[config.mk]
export PLATFORM = ihp-sg13g2
export DESIGN_NAME = result_collector
export DESIGN_NICKNAME = d
export VERILOG_FILES = /design/src/rtl/result_collector.sv
export SDC_FILE = /design/constraint.sdc
export NUM_CORES = 1
export LEC_CHECK = 0
export ABC_AREA = 1
export BUFFER_PORTS_ARGS = -buffer_cell sg13g2_buf_4
export CELL_PAD_IN_SITES_DETAIL_PLACEMENT = 1
export CELL_PAD_IN_SITES_GLOBAL_PLACEMENT = 2
export CORE_ASPECT_RATIO = 1.25
export CORE_MARGIN = 22
export CORE_UTILIZATION = 39
export DETAILED_ROUTE_END_ITERATION = 10
export PLACE_DENSITY_LB_ADDON = 0.1
export SLEW_MARGIN = 10
export SYNTH_ARGS = -nofsm -noshare
export SYNTH_HDL_FRONTEND = slang
export SYNTH_SLANG_ARGS = --single-unit
[constraint.sdc]
create_clock -name clock -period 2.8 [get_ports clock]
set_clock_uncertainty 0.15 [all_clocks]
set_input_delay 0.56 -clock clock [delete_from_list [all_inputs] [get_ports clock]]
set_output_delay 0.56 -clock clock [all_outputs]
set_load 0.01 [all_outputs]
[src/rtl/result_collector.sv]
// Result collector: first-word-fall-through FIFO for 5-bit compute results,
// with a saturating running sum of accepted results and a sticky drop flag.
module result_collector #(
  parameter int DEPTH = 4,
  parameter int CW    = $clog2(DEPTH + 1)
) (
  input  logic          clock,
  input  logic          rst_n,
  input  logic [4:0]    result_in,
  input  logic          valid_in,
  input  logic          clear,
  input  logic          out_ready,
  output logic [4:0]    out_data,
  output logic          out_valid,
  output logic [CW-1:0] count,
  output logic          full,
  output logic          empty,
  output logic [7:0]    sum,
  output logic          overflow
);
  localparam int AW = $clog2(DEPTH);

  logic [AW-1:0]         wptr_q, wptr_d, rptr_q, rptr_d;
  logic [CW-1:0]         count_q, count_d;
  logic [7:0]            sum_q, sum_d;
  logic                  ovf_q, ovf_d;
  logic [DEPTH-1:0][4:0] mem_q;
  logic                  pop, push, drop;
  logic [8:0]            sum_wide;

  assign full      = (count_q == CW'(DEPTH));
  assign empty     = (count_q == '0);
  assign out_valid = ~empty;
  assign out_data  = out_valid ? mem_q[rptr_q] : 5'd0;
  assign count     = count_q;
  assign sum       = sum_q;
  assign overflow  = ovf_q;

  // A full FIFO still accepts when the head leaves in the same cycle.
  assign pop      = out_valid & out_ready;
  assign push     = valid_in & (~full | pop) & ~clear;
  assign drop     = valid_in & full & ~pop;
  assign sum_wide = {1'b0, sum_q} + {4'b0, result_in};

  always_comb begin
    wptr_d  = wptr_q;
    rptr_d  = rptr_q;
    count_d = count_q;
    sum_d   = sum_q;
    ovf_d   = ovf_q;
    if (clear) begin
      wptr_d  = '0;
      rptr_d  = '0;
      count_d = '0;
      sum_d   = '0;
      ovf_d   = 1'b0;
    end else begin
      // DEPTH is a power of two, so pointer wrap is plain overflow.
      if (push) wptr_d = wptr_q + AW'(1);
      if (pop)  rptr_d = rptr_q + AW'(1);
      if (push && !pop)      count_d = count_q + CW'(1);
      else if (pop && !push) count_d = count_q - CW'(1);
      if (push) sum_d = sum_wide[8] ? 8'hff : sum_wide[7:0];
      if (drop) ovf_d = 1'b1;
    end
  end

  always_ff @(posedge clock or negedge rst_n) begin
    if (!rst_n) begin
      wptr_q  <= '0;
      rptr_q  <= '0;
      count_q <= '0;
      sum_q   <= '0;
      ovf_q   <= 1'b0;
    end else begin
      wptr_q  <= wptr_d;
      rptr_q  <= rptr_d;
      count_q <= count_d;
      sum_q   <= sum_d;
      ovf_q   <= ovf_d;
    end
  end

  // Storage needs no reset; only entries between the pointers are ever shown.
  always_ff @(posedge clock) begin
    if (push) mem_q[wptr_q] <= result_in;
  end

endmodule

==> impl_metrics.tcl <==
set metrics [dict create \
    cp-end-kind "output port" \
    area_growth_pct 21.2 \
    syn-instance-count 237 \
    setup_viol 0 \
    fin_nets 309 \
    synth.avg_cell_area_sq_um 14.5 \
    cts_root_buffer "buf_4" \
    htree_levels 3 \
    reg2reg_to "mem_q[0]" \
    fmax_mhz 504 \
    nFillCells 615 \
    cts-resized-gates 0 \
    place_area_sq_um 4010 \
    slew_headroom_pct 82.4 \
    n_tap_cell 0 \
    chipWidth_um 128 \
    critPathMaxStageDelay_ns 0.19 \
    clock_latency_ns 0.22 \
    synth-warning-count 1 \
    place_congestion 0.490 \
    io_buffers 29 \
    cts_setup_buffers 0 \
    drv_fanout 0 \
    final-hold-violation-count 0 \
    cts.clk_slew.worst_paths_ns 0.04 \
    overflow 0 \
    start_util_pct 40.3 \
    synth_cell_types 19 \
    p_seq_share_pct 58.0 \
    vias_per_cell 5.36 \
    final_cell_area_sq_um 4160 \
    cp.required_ns 2.09 \
    fin_tns_setup_ns 0 \
    vias 1612 \
    wl_per_cell_um 22.3 \
    status "finished, final reports clean" \
    ir_drop_mv 3.87 \
    clock_path_buffers 2 \
    synth.most_common_cell "nand2_1" \
    clock_sinks 36 \
    drive_gt1_share_pct 16.9 \
    place_ws_ns 0.825 \
    r2r_cells 10 \
    min_path_type "flop to flop" \
    fin_ws_ns 0.815 \
    ys_top_cells_by_count "nand2_1 (55), dfrbpq_1 (36), o21ai_1 (33)" \
    core.rowCount 27 \
    io_pins 30 \
    ys.flop_type "dfrbpq_1" \
    yosysTopAreaCell "dfrbpq_1" \
    path_class "flop to output port" \
    cp_slowest_cell "buf_1" \
    multi_input_area_sq_um 1440 \
    p_comb_share_pct 27.4 \
    drt-total-wl_um 6710 \
    die_area_sq_um 19100 \
    cp-startpoint "rptr_q[0]" \
    core_area_sq_um 8520 \
    antenna_left 0 \
    pwr-share-clk_pct 14.7 \
    ctsHoldBuffers 0 \
    maxCapViolCount 0 \
    drtIter0Drc 105 \
    p_leak_uw 0.264 \
    slew_violations 0 \
    grt_max_degree 9 \
    dpl.hpwl_um 5420 \
    regToRegSetupSlack_ns 1.17 \
    p_switching_uw 427 \
    power.density_nw_per_um2 401 \
    tightest_slew_ns 0.441 \
    period_share_pct 70.9 \
    drtPass1Iterations 4 \
    wirelength_metal2_um 4020 \
    power.total_uw 1670 \
    metal3_length_um 2670 \
    cp_max_fo 8 \
    yosys_register_bits 36 \
    switching_share_pct 25.6 \
    finalCriticalPeriod_ns 1.99 \
    seq_area_frac_synth_pct 51.3 \
    grt_usage_pct 5.43 \
    synth_area_leaders "dfrbpq_1 (51%), nand2_1 (12%), o21ai_1 (8.7%), a21oi_1 (6.6%), inv_1 (5.1%)" \
    cts_made_buffers 9 \
    die_h_um 149 \
    wl_metal4_um 17 \
    cts_tree "built" \
    diodes 0 \
    crit_chain "inv_1 > buf_1 > buf_1 > a21oi_1 > o21ai_1 > a21oi_1 > buf_4" \
    antenna_found_initial 0 \
    cp_data_arrival_time_ns 1.28 \
    routed.top_layer "Metal4" \
    regArea_sq_um 1760 \
    cp-endpoint "out_data[4]" \
    p_int_uw 1240 \
    rsz0062_at_grt "false" \
    grt_pass1_wl_um 11200 \
    r2r_start "count[2]" \
    grt_pass1_vias 1773 \
    yosys.area.top_type_share_pct 51.3 \
    drc_errors 0 \
    syn_area_sq_um 3430 \
    startpoint_type "flop" \
]
layout make-up:
class,count,area share (%)
Tie cell,20,3.49
Clock inverter,4,0.523
Inverter,32,4.18
Clock buffer,9,3.14
Sequential cell,36,42.4
Multi-Input combinational cell,162,34.6
Timing Repair Buffer,38,11.7
sequential cells by signal, indices dropped and copies added (netlist names):
signal,count
wptr_q,2
rptr_q,2
mem_q,20
sum,8
count,3
overflow,1
cells in the final DEF (no fill, tap or decap), drive strengths merged, types with 4 or more instances in the layout:
cell type | netlist | final
nand2 | 62 | 62
tiehi | 1 | 20
inv | 32 | 36
xnor2 | 8 | 8
nand3 | 4 | 4
nor3 | 5 | 5
a21oi | 25 | 25
o21ai | 33 | 33
dfrbpq | 36 | 36
buf | 6 | 47
nor2 | 17 | 17
cell families after synthesis:
family,synth area share (%)
other,0.211
flip-flops,51.3
XOR/XNOR,4.65
AND/OR/NAND/NOR,22.0
AO/OA/AOI/OAI,15.3
buffers and inverters,6.44
worst max-delay path: cells and delay by family (launching register included):
kind            cells  cell delay (ns)
compound gates      3             0.27
buf+inv             4             0.59
flops               1             0.18
layer usage:
metal,up-vias,track usage (%)
Metal4,0,0
Metal5,-,0
Metal2,719,15.3
Metal3,4,7.40
Metal1,889,-
metrics by stage:
step           hold WS (ns)  cells  utilization [%]
4_1_cts               0.145    301             48.9
2_1_floorplan         0.119    256                -
3_5_place_dp          0.133    288             47.1
5_1_grt               0.156    301             48.9
3_3_place_gp          0.129    288             47.1
6_report              0.145    301             48.9
power by group through the flow:
stage	clock network, uW	logic (uW)	registers [uW]
2_1_floorplan	0	258	968
4_1_cts	254	469	969
6_report	245	456	967
3_3_place_gp	0	463	975
3_5_place_dp	0	465	978
5_1_grt	275	519	980
how the worst min path moves through the flow:
| stage | to | cells after the start | slack (ns) | startpoint |
|---|---|---|---|---|
| after floorplan | mem_q[5] | 2 | 0.12 | mem_q[5] |
| after global placement | mem_q[7] | 2 | 0.13 | mem_q[7] |
| after detailed placement | mem_q[7] | 2 | 0.13 | mem_q[7] |
| after CTS | mem_q[7] | 2 | 0.15 | mem_q[7] |
| after global routing | mem_q[7] | 2 | 0.16 | mem_q[7] |
| final | mem_q[8] | 2 | 0.15 | mem_q[8] |
No activity file was read; power rests on OpenSTA's default activity.
